### config.mk
export PLATFORM = ihp-sg13g2
export DESIGN_NAME = reservation_station
export DESIGN_NICKNAME = d
export VERILOG_FILES = /design/src/rtl/ooo_pkg.sv /design/src/rtl/rs_age_select.sv /design/src/rtl/reservation_station.sv
export SDC_FILE = /design/constraint.sdc
export NUM_CORES = 2
export LEC_CHECK = 0
export ABC_AREA = 1
export BUFFER_PORTS_ARGS = -buffer_cell sg13g2_buf_1
export CORE_ASPECT_RATIO = 1.5
export CORE_MARGIN = 20
export CORE_UTILIZATION = 40
export DETAILED_ROUTE_END_ITERATION = 7
export PLACE_DENSITY = 0.7
export SYNTH_ARGS = -nofsm -noshare
export SYNTH_HDL_FRONTEND = slang
export SYNTH_HIERARCHICAL = 1
export SYNTH_SLANG_ARGS = --single-unit
### constraint.sdc
create_clock -name i_clk -period 2.44 [get_ports i_clk]
set_input_delay 0.244 -clock i_clk [delete_from_list [all_inputs] [get_ports i_clk]]
set_output_delay 0.244 -clock i_clk [all_outputs]
set_load 0.02 [all_outputs]
### src/rtl/ooo_pkg.sv
// ooo_pkg
// Shared constants and types for the out-of-order core slice.
//   rs_op    : one source operand {valid, ROB tag, value}
//   rs_entry : one reservation-station slot (busy, operands, dst tag, opcode, age)
//   rs_issue : packet handed to the execution unit
//   op_capture(): CDB snoop on one operand, shared by wakeup and alloc bypass
package ooo_pkg;

  localparam int REG_SIZE  = 64;
  localparam int GPR_COUNT = 32;
  localparam int ROB_SIZE  = 8;
  localparam int TAG_SIZE  = $clog2(ROB_SIZE);
  localparam int OPC_SIZE  = 6;
  // Age field width; covers stations of up to 16 entries.
  localparam int AGE_SIZE  = 4;

  typedef struct packed {
    logic                valid;
    logic [TAG_SIZE-1:0] tag;
    logic [REG_SIZE-1:0] value;
  } rs_op;

  typedef struct packed {
    logic                busy;
    rs_op                op1;
    rs_op                op2;
    logic [TAG_SIZE-1:0] dst_tag;
    logic [OPC_SIZE-1:0] opcode;
    logic [AGE_SIZE-1:0] age;
  } rs_entry;

  typedef struct packed {
    logic [REG_SIZE-1:0] op1;
    logic [REG_SIZE-1:0] op2;
    logic [TAG_SIZE-1:0] dst_tag;
    logic [OPC_SIZE-1:0] opcode;
  } rs_issue;

  // A waiting operand whose tag matches the broadcast takes the CDB value.
  function automatic rs_op op_capture(input rs_op op, input logic cdb_valid,
                                      input logic [TAG_SIZE-1:0] cdb_tag,
                                      input logic [REG_SIZE-1:0] cdb_value);
    rs_op r;
    r = op;
    if (!op.valid && cdb_valid && (op.tag == cdb_tag)) begin
      r.valid = 1'b1;
      r.value = cdb_value;
    end
    return r;
  endfunction

endpackage

### src/rtl/rs_age_select.sv
// rs_age_select
// Combinational oldest-ready picker. Ages of busy entries are unique, so at
// most one entry is the minimum among busy && ready ones.
//   i_busy, i_ready : per-entry flags
//   i_age           : per-entry age (0 = oldest)
//   o_onehot        : selected entry
//   o_valid         : some entry is selectable
module rs_age_select
  import ooo_pkg::*;
#(
  parameter int N = 4
) (
  input  logic [N-1:0]        i_busy,
  input  logic [N-1:0]        i_ready,
  input  logic [AGE_SIZE-1:0] i_age [N],
  output logic [N-1:0]        o_onehot,
  output logic                o_valid
);

  logic [N-1:0] cand;

  always_comb begin
    cand     = i_busy & i_ready;
    o_onehot = '0;
    for (int i = 0; i < N; i++) begin
      o_onehot[i] = cand[i];
      for (int j = 0; j < N; j++) begin
        if (j != i && cand[j] && (i_age[j] < i_age[i])) o_onehot[i] = 1'b0;
      end
    end
    o_valid = |cand;
  end

endmodule

### src/rtl/reservation_station.sv
// reservation_station
// Holds dispatched ops until both operands are valid, snoops the CDB by ROB
// tag, and issues the oldest ready op over a valid/ready handshake.
// Optional: define RS_DEBUG_EN to add o_debug, a registered copy of all entries.
//   i_clk, i_reset (sync, active-high), i_flush : clock / reset / mispredict flush
//   i_alloc_*  / o_alloc_ready                  : allocation from dispatch
//   i_cdb_*                                     : result broadcast
//   o_issue_* / i_issue_ready                   : issue to execution unit
//   o_count                                     : busy entries (registered)
module reservation_station
  import ooo_pkg::*;
#(
  parameter  int RS_SIZE  = 4,
  parameter  int ROB_SIZE = 8,
  parameter  int REG_SIZE = 64,
  parameter  int OPC_SIZE = 6,
  localparam int TAG_SIZE = $clog2(ROB_SIZE),
  localparam int CNT_W    = $clog2(RS_SIZE + 1)
) (
  input  logic                i_clk,
  input  logic                i_reset,
  input  logic                i_flush,
  input  logic                i_alloc_valid,
  output logic                o_alloc_ready,
  input  rs_op                i_alloc_op1,
  input  rs_op                i_alloc_op2,
  input  logic [TAG_SIZE-1:0] i_alloc_dst_tag,
  input  logic [OPC_SIZE-1:0] i_alloc_opcode,
  input  logic                i_cdb_valid,
  input  logic [TAG_SIZE-1:0] i_cdb_tag,
  input  logic [REG_SIZE-1:0] i_cdb_value,
  output logic                o_issue_valid,
  input  logic                i_issue_ready,
  output logic [REG_SIZE-1:0] o_issue_op1,
  output logic [REG_SIZE-1:0] o_issue_op2,
  output logic [TAG_SIZE-1:0] o_issue_dst_tag,
  output logic [OPC_SIZE-1:0] o_issue_opcode,
  output logic [CNT_W-1:0]    o_count
`ifdef RS_DEBUG_EN
  ,
  output rs_entry             o_debug [RS_SIZE]
`endif
);

  localparam int IDX_W = (RS_SIZE > 1) ? $clog2(RS_SIZE) : 1;

  rs_entry             ent_q [RS_SIZE];
  rs_entry             ent_d [RS_SIZE];
  logic [CNT_W-1:0]    count_q;
  logic                lock_q;
  logic [IDX_W-1:0]    lock_idx_q;

  logic [RS_SIZE-1:0]  busy_vec;
  logic [RS_SIZE-1:0]  ready_vec;
  logic [AGE_SIZE-1:0] age_vec [RS_SIZE];
  logic [RS_SIZE-1:0]  pick_onehot;
  logic                pick_valid;
  logic [IDX_W-1:0]    pick_idx;
  logic [IDX_W-1:0]    sel_idx;
  logic [IDX_W-1:0]    free_idx;
  logic                free_found;
  logic                issue_fire;
  logic                alloc_fire;
  rs_issue             issue_pkt;

  always_comb begin
    for (int i = 0; i < RS_SIZE; i++) begin
      busy_vec[i]  = ent_q[i].busy;
      ready_vec[i] = ent_q[i].op1.valid && ent_q[i].op2.valid;
      age_vec[i]   = ent_q[i].age;
    end
  end

  rs_age_select #(.N(RS_SIZE)) u_select (
    .i_busy   (busy_vec),
    .i_ready  (ready_vec),
    .i_age    (age_vec),
    .o_onehot (pick_onehot),
    .o_valid  (pick_valid)
  );

  always_comb begin
    pick_idx = '0;
    for (int i = 0; i < RS_SIZE; i++) begin
      if (pick_onehot[i]) pick_idx = IDX_W'(i);
    end
  end

  // Scan downward so the lowest free index wins.
  always_comb begin
    free_idx   = '0;
    free_found = 1'b0;
    for (int i = RS_SIZE - 1; i >= 0; i--) begin
      if (!ent_q[i].busy) begin
        free_idx   = IDX_W'(i);
        free_found = 1'b1;
      end
    end
  end

  // A stalled packet keeps its entry until accepted, even if an older entry
  // wakes up meanwhile, so the offered packet never changes under the consumer.
  assign sel_idx       = lock_q ? lock_idx_q : pick_idx;
  assign o_issue_valid = !i_flush && !i_reset && (lock_q || pick_valid);
  assign o_alloc_ready = (count_q != CNT_W'(RS_SIZE));
  assign issue_fire    = o_issue_valid && i_issue_ready;
  assign alloc_fire    = i_alloc_valid && o_alloc_ready && !i_flush && free_found;

  always_comb begin
    issue_pkt.op1     = ent_q[sel_idx].op1.value;
    issue_pkt.op2     = ent_q[sel_idx].op2.value;
    issue_pkt.dst_tag = ent_q[sel_idx].dst_tag;
    issue_pkt.opcode  = ent_q[sel_idx].opcode;
  end

  assign o_issue_op1     = issue_pkt.op1;
  assign o_issue_op2     = issue_pkt.op2;
  assign o_issue_dst_tag = issue_pkt.dst_tag;
  assign o_issue_opcode  = issue_pkt.opcode;
  assign o_count         = count_q;

  always_comb begin
    for (int i = 0; i < RS_SIZE; i++) begin
      ent_d[i] = ent_q[i];
      if (ent_q[i].busy) begin
        ent_d[i].op1 = op_capture(ent_q[i].op1, i_cdb_valid, i_cdb_tag, i_cdb_value);
        ent_d[i].op2 = op_capture(ent_q[i].op2, i_cdb_valid, i_cdb_tag, i_cdb_value);
      end
      if (issue_fire) begin
        if (IDX_W'(i) == sel_idx) begin
          ent_d[i].busy = 1'b0;
        end else if (ent_q[i].busy && (ent_q[i].age > ent_q[sel_idx].age)) begin
          ent_d[i].age = ent_q[i].age - 1'b1;
        end
      end
    end
    // The free slot comes from registered busy, so a slot vacated by this
    // cycle's issue is never the target here.
    if (alloc_fire) begin
      ent_d[free_idx].busy    = 1'b1;
      ent_d[free_idx].op1     = op_capture(i_alloc_op1, i_cdb_valid, i_cdb_tag, i_cdb_value);
      ent_d[free_idx].op2     = op_capture(i_alloc_op2, i_cdb_valid, i_cdb_tag, i_cdb_value);
      ent_d[free_idx].dst_tag = i_alloc_dst_tag;
      ent_d[free_idx].opcode  = i_alloc_opcode;
      ent_d[free_idx].age     = AGE_SIZE'(count_q) - AGE_SIZE'(issue_fire);
    end
  end

  always_ff @(posedge i_clk) begin
    if (i_reset || i_flush) begin
      for (int i = 0; i < RS_SIZE; i++) ent_q[i] <= '0;
      count_q    <= '0;
      lock_q     <= 1'b0;
      lock_idx_q <= '0;
    end else begin
      for (int i = 0; i < RS_SIZE; i++) ent_q[i] <= ent_d[i];
      count_q    <= count_q + CNT_W'(alloc_fire) - CNT_W'(issue_fire);
      lock_q     <= o_issue_valid && !i_issue_ready;
      lock_idx_q <= sel_idx;
    end
  end

`ifdef RS_DEBUG_EN
  always_ff @(posedge i_clk) begin
    for (int i = 0; i < RS_SIZE; i++) begin
      if (i_reset) o_debug[i] <= '0;
      else         o_debug[i] <= ent_q[i];
    end
  end
`endif

endmodule

### ihp-sg13g2_excerpts/config.mk
# Excerpt of ihp-sg13g2/config.mk
# The design's config.mk overrides what is set with ?=.
export DONT_USE_CELLS += \
sg13g2_lgcp_1 \
sg13g2_sighold \
sg13g2_slgcp_1 \
sg13g2_dfrbp_2
export IO_PLACER_V ?= Metal2
export IO_PLACER_H ?= Metal3
export CORE_MARGIN ?= 17.5
export PLACE_DENSITY ?= 0.65
export MIN_ROUTING_LAYER    ?= Metal2
export MAX_ROUTING_LAYER    ?= Metal5
### ihp-sg13g2_excerpts/tech.lef
# Excerpt of ihp-sg13g2/lef/sg13g2_tech.lef
LAYER Metal1
  TYPE ROUTING ;
  DIRECTION HORIZONTAL ;
  PITCH 0.42 ;
  WIDTH 0.16 ;
END Metal1
LAYER Metal2
  TYPE ROUTING ;
  DIRECTION VERTICAL ;
  PITCH 0.48 ;
  WIDTH 0.20 ;
END Metal2
LAYER Metal3
  TYPE ROUTING ;
  DIRECTION HORIZONTAL ;
  PITCH 0.42 ;
  WIDTH 0.20 ;
END Metal3
LAYER Metal4
  TYPE ROUTING ;
  DIRECTION VERTICAL ;
  PITCH 0.48 ;
  WIDTH 0.20 ;
END Metal4
LAYER Metal5
  TYPE ROUTING ;
  DIRECTION HORIZONTAL ;
  PITCH 0.42 ;
  WIDTH 0.20 ;
END Metal5
# Excerpt of ihp-sg13g2/lef/sg13g2_stdcell.lef
SITE CoreSite
  CLASS CORE ;
  SIZE 0.48 BY 3.78 ;
END CoreSite
### ihp-sg13g2_excerpts/setRC.tcl
# Excerpt of ihp-sg13g2/setRC.tcl
# Resistance in kohm and capacitance in pF, per um of wire. Final timing uses extracted values instead.
set_layer_rc -layer Metal2 -resistance 2.53519E-03 -capacitance 1.69121E-04
set_layer_rc -layer Metal3 -resistance 1.54329E-03 -capacitance 1.82832E-04
set_layer_rc -layer Metal4 -resistance 6.31424E-04 -capacitance 1.66454E-04
set_layer_rc -layer Metal5 -resistance 6.84051E-04 -capacitance 8.57431E-05
set_wire_rc -signal -resistance 2.07259E-03 -capacitance 1.73072E-04
set_wire_rc -clock -resistance 2.48603E-03 -capacitance 1.44812E-04
### ihp-sg13g2_excerpts/cells.lib
/* Parts of the Liberty data used for synthesis and timing (excerpt, values as in the source). It
   holds, for a selection of cell families, the type with the most instances after synthesis. Some
   cells of the worst setup path after layout are included. Some of that path's arcs have their
   delay table, with only the index points near the path's slews and loads. Where several tables fit
   an arc's edges, the slowest sets its delay; tables that set no delay on this path are left out.
   Everything else is left out. */
/* ihp-sg13g2/lib/sg13g2_stdcell_typ_1p20V_25C.lib */
library (sg13g2_stdcell_typ_1p20V_25C) {
  delay_model : table_lookup;
  capacitive_load_unit (1,pf);
  leakage_power_unit : "1pW";
  time_unit : "1ns";
  voltage_unit : "1V";
  nom_temperature : 25;
  nom_voltage : 1.2;
  operating_conditions (sg13g2_stdcell_typ_1p20V_25C) {
    process : 1;
    temperature : 25;
    voltage : 1.2;
  }
  lu_table_template (TIMING_DELAY_7x7ds1) {
    variable_1 : input_net_transition;
    variable_2 : total_output_net_capacitance;
  }
  cell (sg13g2_a22oi_1) {
    area : 10.8486;
    cell_leakage_power : 138.865;
    pin (Y) {
      direction : "output";
      function : "!((A1*A2)+(B1*B2))";
      timing () {
        related_pin : "B2";
        timing_sense : negative_unate;
        timing_type : combinational;
        when : "(A1 * !A2)";
        cell_fall (TIMING_DELAY_7x7ds1) {
          index_1 ("0.0186, 0.0966, 0.174, 0.3294");
          index_2 ("0.001, 0.0234");
          values ( \
            "0.0346027, 0.128508", \
            "0.0598503, 0.170419", \
            "0.0741788, 0.206527", \
            "0.0935818, 0.263053" \
          );
        }
      }
    }
    pin (A1) {
      direction : "input";
      capacitance : 0.00310361;
    }
    pin (A2) {
      direction : "input";
      capacitance : 0.00309569;
    }
    pin (B1) {
      direction : "input";
      capacitance : 0.00303787;
    }
    pin (B2) {
      direction : "input";
      capacitance : 0.00301539;
    }
  }
  cell (sg13g2_dfrbpq_1) {
    area : 48.9888;
    cell_leakage_power : 510.516;
    pin (Q) {
      direction : "output";
      function : "IQ";
      timing () {
        related_pin : "CLK";
        timing_sense : non_unate;
        timing_type : rising_edge;
        cell_rise (TIMING_DELAY_7x7ds1) {
          index_1 ("0.0186, 0.0966");
          index_2 ("0.0234, 0.039");
          values ( \
            "0.221556, 0.264872", \
            "0.259702, 0.303134" \
          );
        }
      }
    }
    pin (CLK) {
      direction : "input";
      capacitance : 0.00276968;
    }
    pin (D) {
      direction : "input";
      capacitance : 0.00141962;
    }
    pin (RESET_B) {
      direction : "input";
      capacitance : 0.00508666;
    }
    ff (IQ,IQN) {
      clear : "RESET_B'";
      clocked_on : "CLK";
      next_state : "D";
    }
  }
  cell (sg13g2_nand2_1) {
    area : 7.2576;
    pin (Y) {
      direction : "output";
      function : "!(A*B)";
      timing () {
        related_pin : "A";
        timing_sense : negative_unate;
        timing_type : combinational;
        cell_rise (TIMING_DELAY_7x7ds1) {
          index_1 ("0.0186, 0.0966, 0.174, 0.3294");
          index_2 ("0.001, 0.0234");
          values ( \
            "0.022718, 0.0868603", \
            "0.0437056, 0.129513", \
            "0.0541793, 0.163308", \
            "0.0673349, 0.215685" \
          );
        }
      }
    }
    pin (A) {
      direction : "input";
      capacitance : 0.00288593;
    }
    pin (B) {
      direction : "input";
      capacitance : 0.00297812;
    }
  }
  cell (sg13g2_nor2_1) {
    area : 7.2576;
    cell_leakage_power : 82.9235;
    pin (Y) {
      direction : "output";
      function : "!(A+B)";
    }
    pin (A) {
      direction : "input";
      capacitance : 0.00304068;
    }
    pin (B) {
      direction : "input";
      capacitance : 0.00291906;
    }
  }
  cell (sg13g2_nor2_2) {
    area : 10.8864;
    pin (Y) {
      direction : "output";
      function : "!(A+B)";
      timing () {
        related_pin : "A";
        timing_sense : negative_unate;
        timing_type : combinational;
        cell_fall (TIMING_DELAY_7x7ds1) {
          index_1 ("0.0186, 0.0966");
          index_2 ("0.001, 0.0234");
          values ( \
            "0.0236448, 0.0508169", \
            "0.0488899, 0.091966" \
          );
        }
      }
    }
    pin (A) {
      direction : "input";
      capacitance : 0.00580332;
    }
    pin (B) {
      direction : "input";
      capacitance : 0.00560432;
    }
  }
}
; ---- Word level (Yosys, flattened, before mapping)
; Memories as Yosys holds them, arrays and structs flattened.
; Cells that the tools add are included.
[totals]
ram_bits = 600
n_memories = 1
register_bits = 6
inputBits = 218
elab_cells = 203
out_inout_bits = 142
[memory_table]
columns = memory, words, width, read_ports, rd_clocked_by_memory_dff, write_ports, line_no
row1 = ent_q, 4, 150, 5, 0, 4, reservation_station.sv:47  ; rs_entry ent_q [RS_SIZE];
[classes]
eq_ne = 14
add_sub_neg = 7
muxes = 95
n_bitwise = 6
reduce_logical = 62
n_lt_le_gt_ge = 15
[ops]
columns = operator, count
row1 = bitwise mux 600 bit, 6
row2 = demux 150 bit (select 2 bit), 6
row3 = 2-to-1 mux 64 bit, 12
row4 = 2-to-1 mux 150 bit, 5
row5 = 2-to-1 mux 600 bit, 1
row6 = 2-to-1 mux 136 bit, 4
row7 = 2-to-1 mux 149 bit, 1
row8 = 2-to-1 mux 81 bit, 1
row9 = 2-to-1 mux 4 bit, 13
row10 = logical AND 1 bit, 45
row11 = 2-to-1 mux 1 bit, 37
row12 = < comparator 4 bit, 9
row13 = == test 3 bit, 10
row14 = > comparator 4 bit, 4
row15 = "subtractor 4 x 1 -> 4 bit, second input constant", 4
row16 = 2-to-1 mux 2 bit, 7
row17 = logical NOT 1 bit, 13
row18 = 2-to-1 mux 13 bit, 1
row19 = 2-to-1 mux 10 bit, 1
row20 = AND 4 bit, 1
row21 = "== test 2 bit, first input constant", 2
row22 = bitwise OR 1 bit, 4
row23 = OR reduction 4 bit, 1
row24 = subtractor 3 x 1 -> 4 bit, 1
row25 = other kinds (9), 10

; ---- Depth between registers and ports, before layout
; An unclocked memory read counts as a cell.
[depth]
word_depth = 25
mapped_depth = 29
depth_no_buf = 28

; ---- By module
; Netlist, hierarchy kept.
[modules_own_cells]
columns = mod, instances, cells_each, seq_area_each_um2, area_each_um2
row1 = reservation_station, 1, 3883, 29687.2, 58985.4
row2 = rs_age_select, 1, 162, 0.0, 1337.2

; ---- Worst setup path before layout
; Ideal clock, no wire load.
[synth_path]
kind = reg2reg
startpoint = memory ent_q[0][3] in the netlist's numbering
endpoint = memory ent_q[0][2] in the netlist's numbering
setup_ns = 0.122
t_required_ns = 2.318
path_slack_ns = 0.454
path_stages_with_launch = 25
synth_period_minus_slack_ns = 1.986
arrival_ns = 1.864
n_path_buf = 1
cell_sequence = dfrbpq_1 nor2_1 nor2_1 nand2_1 nand2b_2 nand2_2 inv_1 nor3_2 nor2_2 a21oi_2 nor2_2 buf_4 nand2_2 nand3_1 a21oi_2 nor2_1 a21oi_1 nand2b_2 nand2_2 nand2_2 nor2_2 nand2_2 nor2_2 nor2_1 a21oi_2
[synth_rtl]
columns = element, line_no
row1 = from (decl), reservation_station.sv:47

; ---- The excerpt's cells in the synthesized netlist
[synth_cell_usage]
columns = lib_cell, count, total_area_um2
row1 = nor2_1, 735, 5334.3
row2 = dfrbpq_1, 606, 29687.2
row3 = a22oi_1, 501, 5435.1
row4 = nand2_1, 493, 3578.0
row5 = nor2_2, 15, 163.3
row6 = other types (26), 1695, 16124.6
row7 = all cells, 4045, 60322.6

; ---- Slew, load and delay along the final worst setup path
; Extracted parasitics: loads include the wires, and delays are computed at the effective capacitance, not at the whole load.
[layout_launch]
kind = reg2reg
launch_clk_at_ns = 0.3325
[layout_arcs]
columns = lib_cell, pins, edges, wire_delay_in_ns, input_slew_ns, fanout, load_cap_pF, arc_delay_ns
row1 = dfrbpq_1, CLK to Q, rise to rise, 0.0000, 0.0263, 5, 0.0269, 0.2348
row2 = inv_1, A to Y, rise to fall, 0.0006, 0.1151, 2, 0.0078, 0.0676
row3 = nand2_1, A to Y, fall to rise, 0.0000, 0.0465, 1, 0.0042, 0.0405
row4 = o21ai_1, B1 to Y, rise to fall, 0.0000, 0.0366, 2, 0.0121, 0.0846
row5 = nor2_1, A to Y, fall to rise, 0.0002, 0.0875, 1, 0.0095, 0.1151
row6 = nand2_1, B to Y, rise to fall, 0.0002, 0.0981, 1, 0.0036, 0.0724
row7 = nand2_1, A to Y, fall to rise, 0.0000, 0.0412, 1, 0.0071, 0.0480
row8 = nor2_2, A to Y, rise to fall, 0.0001, 0.0446, 1, 0.0058, 0.0390
row9 = nor3_2, C to Y, fall to rise, 0.0000, 0.0291, 1, 0.0068, 0.0760
row10 = nor2_2, B to Y, rise to fall, 0.0001, 0.0791, 4, 0.0269, 0.0829
row11 = nand2_2, B to Y, fall to rise, 0.0002, 0.0788, 1, 0.0082, 0.0559
row12 = nand2_2, A to Y, rise to fall, 0.0001, 0.0405, 5, 0.0354, 0.1134
row13 = buf_1, A to X, fall to fall, 0.0006, 0.1160, 3, 0.0204, 0.1394
row14 = buf_1, A to X, fall to fall, 0.0006, 0.0727, 3, 0.0106, 0.0996
row15 = nand3_1, B to Y, fall to rise, 0.0001, 0.0427, 2, 0.0105, 0.0670
row16 = nand3_1, B to Y, rise to fall, 0.0001, 0.0620, 2, 0.0126, 0.1403
row17 = nor2_2, B to Y, fall to rise, 0.0001, 0.1275, 2, 0.0227, 0.1412
row18 = a22oi_1, B2 to Y, rise to fall, 0.0008, 0.1233, 1, 0.0066, 0.0943
row19 = nand2b_2, A_N to Y, fall to fall, 0.0001, 0.0797, 1, 0.0089, 0.1320
row20 = nand2_2, A to Y, fall to rise, 0.0001, 0.0458, 1, 0.0112, 0.0435
row21 = nand2_2, A to Y, rise to fall, 0.0002, 0.0451, 2, 0.0120, 0.0608
row22 = nor2_2, B to Y, fall to rise, 0.0000, 0.0606, 3, 0.0244, 0.1203
row23 = nand3b_1, B to Y, rise to fall, 0.0004, 0.1174, 2, 0.0087, 0.1366
row24 = nand2_1, A to Y, fall to rise, 0.0001, 0.1026, 1, 0.0037, 0.0551
row25 = a21oi_1, A1 to Y, rise to fall, 0.0000, 0.0416, 1, 0.0026, 0.0550
[layout_path_end]
arrival_ns = 2.6524
t_required_ns = 2.6548
path_slack_ns = 0.0025

==> flow_summary.yaml <==
drt:
  drcViolationCount: 0
  wl_metal2_mm: 97.9
  firstDrtPassIters: 5
  viasPerCell: 6.85
  via_count: 36500
  dr.max_layer_used: "Metal5"
  drt_iter0_drc: 3704
  wirelength_mm: 208
  routedWlPerCell_um: 39.1
  antenna_left: 0
  metal4_length_mm: 24.4
  route.metal3.wl_mm: 85.4
grt:
  grt_max_degree: 17
  grt_pass1_wl_mm: 289
  antenna_found_initial: 3
  grt_overflow: 0
  grt_pass1_vias: 33900
  grt.total_usage_pct: 14.2
sta:
  hold_ws_ps: 123
  drv_fanout: 1
  fmax_mhz: 410
  hold_violations: 0
  fin_crit_sh_pct: 99.9
  grt_setup_unrepaired: "true"
  setup_ws_ps: 2.46
  setup_tns_ps: 0
  clock_skew_ps: 40.5
  slew_violations: 0
  worstMarginPinSlew_ps: 515
  period_needed_ps: 2440
  setup_viol: 0
  max_slew_margin_pct: 79.5
setup_path:
  path_delay_family: "simple AND/OR/NAND/NOR gates"
  path_max_fanout: 5
  path_buf_inv: 3
  cp-start-kind: "flip-flop"
  max_stage_delay_ps: 230
  rrSetupSlack_ps: 2
  end_kind: "flip-flop"
  required_ps: 2650
  arrival_ps: 2650
  path_class: "flip-flop to flip-flop"
  crit_chain: "inv_1 -> nand2_1 -> o21ai_1 -> nor2_1 -> nand2_1 -> nand2_1 -> nor2_2 -> nor3_2 -> nor2_2 -> nand2_2 -> nand2_2 -> buf_1 -> buf_1 -> nand3_1 -> nand3_1 -> nor2_2 -> a22oi_1 -> nand2b_2 -> nand2_2 -> nand2_2 -> nor2_2 -> nand3b_1 -> nand2_1 -> a21oi_1"
  cp_slowest_cell: "dfrbpq_1"
die:
  die-height_um: 515
  row_count: 124
  initial_utilization_pct: 40.6
  die_x_um: 357
  coreArea_um2: 148000
  die_area_um2: 184000
  nWellTaps: 0
  io_pins: 360
status:
  violations: "fanout limit"
  status: "finished with violations"
finish:
  drive_gt1_share_pct: 12.3
  fin_nets: 5539
  fin_area_um2: 78000
  fillCellCount: 8292
  multiInputGateArea_um2: 25900
  area_growth_pct: 29.8
  layout.cells.non_filler: 5324
  diodes: 0
  fin_util_pct: 52.6
  regArea_um2: 29700
yosys:
  yosysWarnings: 4
  avgSynthCellArea_um2: 15.0
  netlist_area_um2: 60100
  syn-instance-count: 4019
placement:
  dp_hpwl_mm: 164
  io_buffers: 359
  place_inst: 5143
  dpl_cell_area_um2: 68800
  gp_congestion: 0.616
  pre_cts_ws_ps: -67.3
power:
  powerDensity_nw_per_um2: 305
  cellLeakagePower_nw: 4890
  vdd_drop_max_mv: 8.63
  power_mw: 23.8
flow_run:
  maxCapViolations: 0
clock_network:
  cts_buffers: 93
  htreeDepth: 4
  cts_sinks: 606
  clk_latency_ps: 370
  cts_buffer_depth: 3
  path_clk_slew_ps: 30
  cts_root_buffer: "buf_16"
  cts_tree: "done"
hold_path:
  hold_path.class: "input pin to flip-flop"
## metal layers
metal	global-route usage, %	vias up
Metal1	-	16600
Metal2	35.4	17200
Metal3	20.8	2574
Metal4	2.11	92
Metal5	0.0279	-
## sequential cells by signal, indices dropped and copies added (netlist names)
register    cells
o_count         3
lock_q          1
lock_idx_q      2
ent_q         600
## power breakdown
group	switching, mW	internal (mW)	total, mW
combinational	0.910	0.331	1.24
clock	3.16	5.78	8.94
sequential	0.0277	13.5	13.6
## worst paths after layout
kind,from,to,depth (start not counted)
hold reg to reg,ent_q[0][108],ent_q[0][108],2
setup / recovery,ent_q[3][0],ent_q[1][3],24
setup reg to reg,ent_q[3][0],ent_q[1][3],24
hold / removal,i_alloc_dst_tag[2],ent_q[2][12],3
## worst min-delay path, stage by stage
cell and delay (ps):
buf_1 50, inv_1 70, a21oi_1 70
## cells in the final DEF (no fill, tap or decap), types with 137 or more instances in the layout
master / n
a21oi_1: 384
buf_16: 150
dfrbpq_1: 592
inv_1: 194
o21ai_1: 145
a22oi_1: 501
a221oi_1: 300
buf_1: 741
buf_2: 137
nand2_1: 374
tiehi: 606
nor2_1: 712
## area by class of cell
type                    count  share of cell area (%)
clock buffers              97                    5.64
clock inverters             1                 0.00930
repair buffers           1086                    15.9
multi-input cells        2721                    33.2
inverters                 207                    1.50
flip-flops and latches    606                    38.1
tie cells                 606                    5.64
## timing repair
| item | 4_1_cts | 5_1_grt |
|---|---|---|
| gates resized for setup | 237 | 387 |
| hold endpoints to repair | 1 | 1 |
| setup buffers | 31 | 59 |
| hold buffers | 1 | 1 |
| pin swaps | 29 | 135 |
| endpoints found under the setup margin | 144 | 186 |
(Power assumes the default switching activity.)
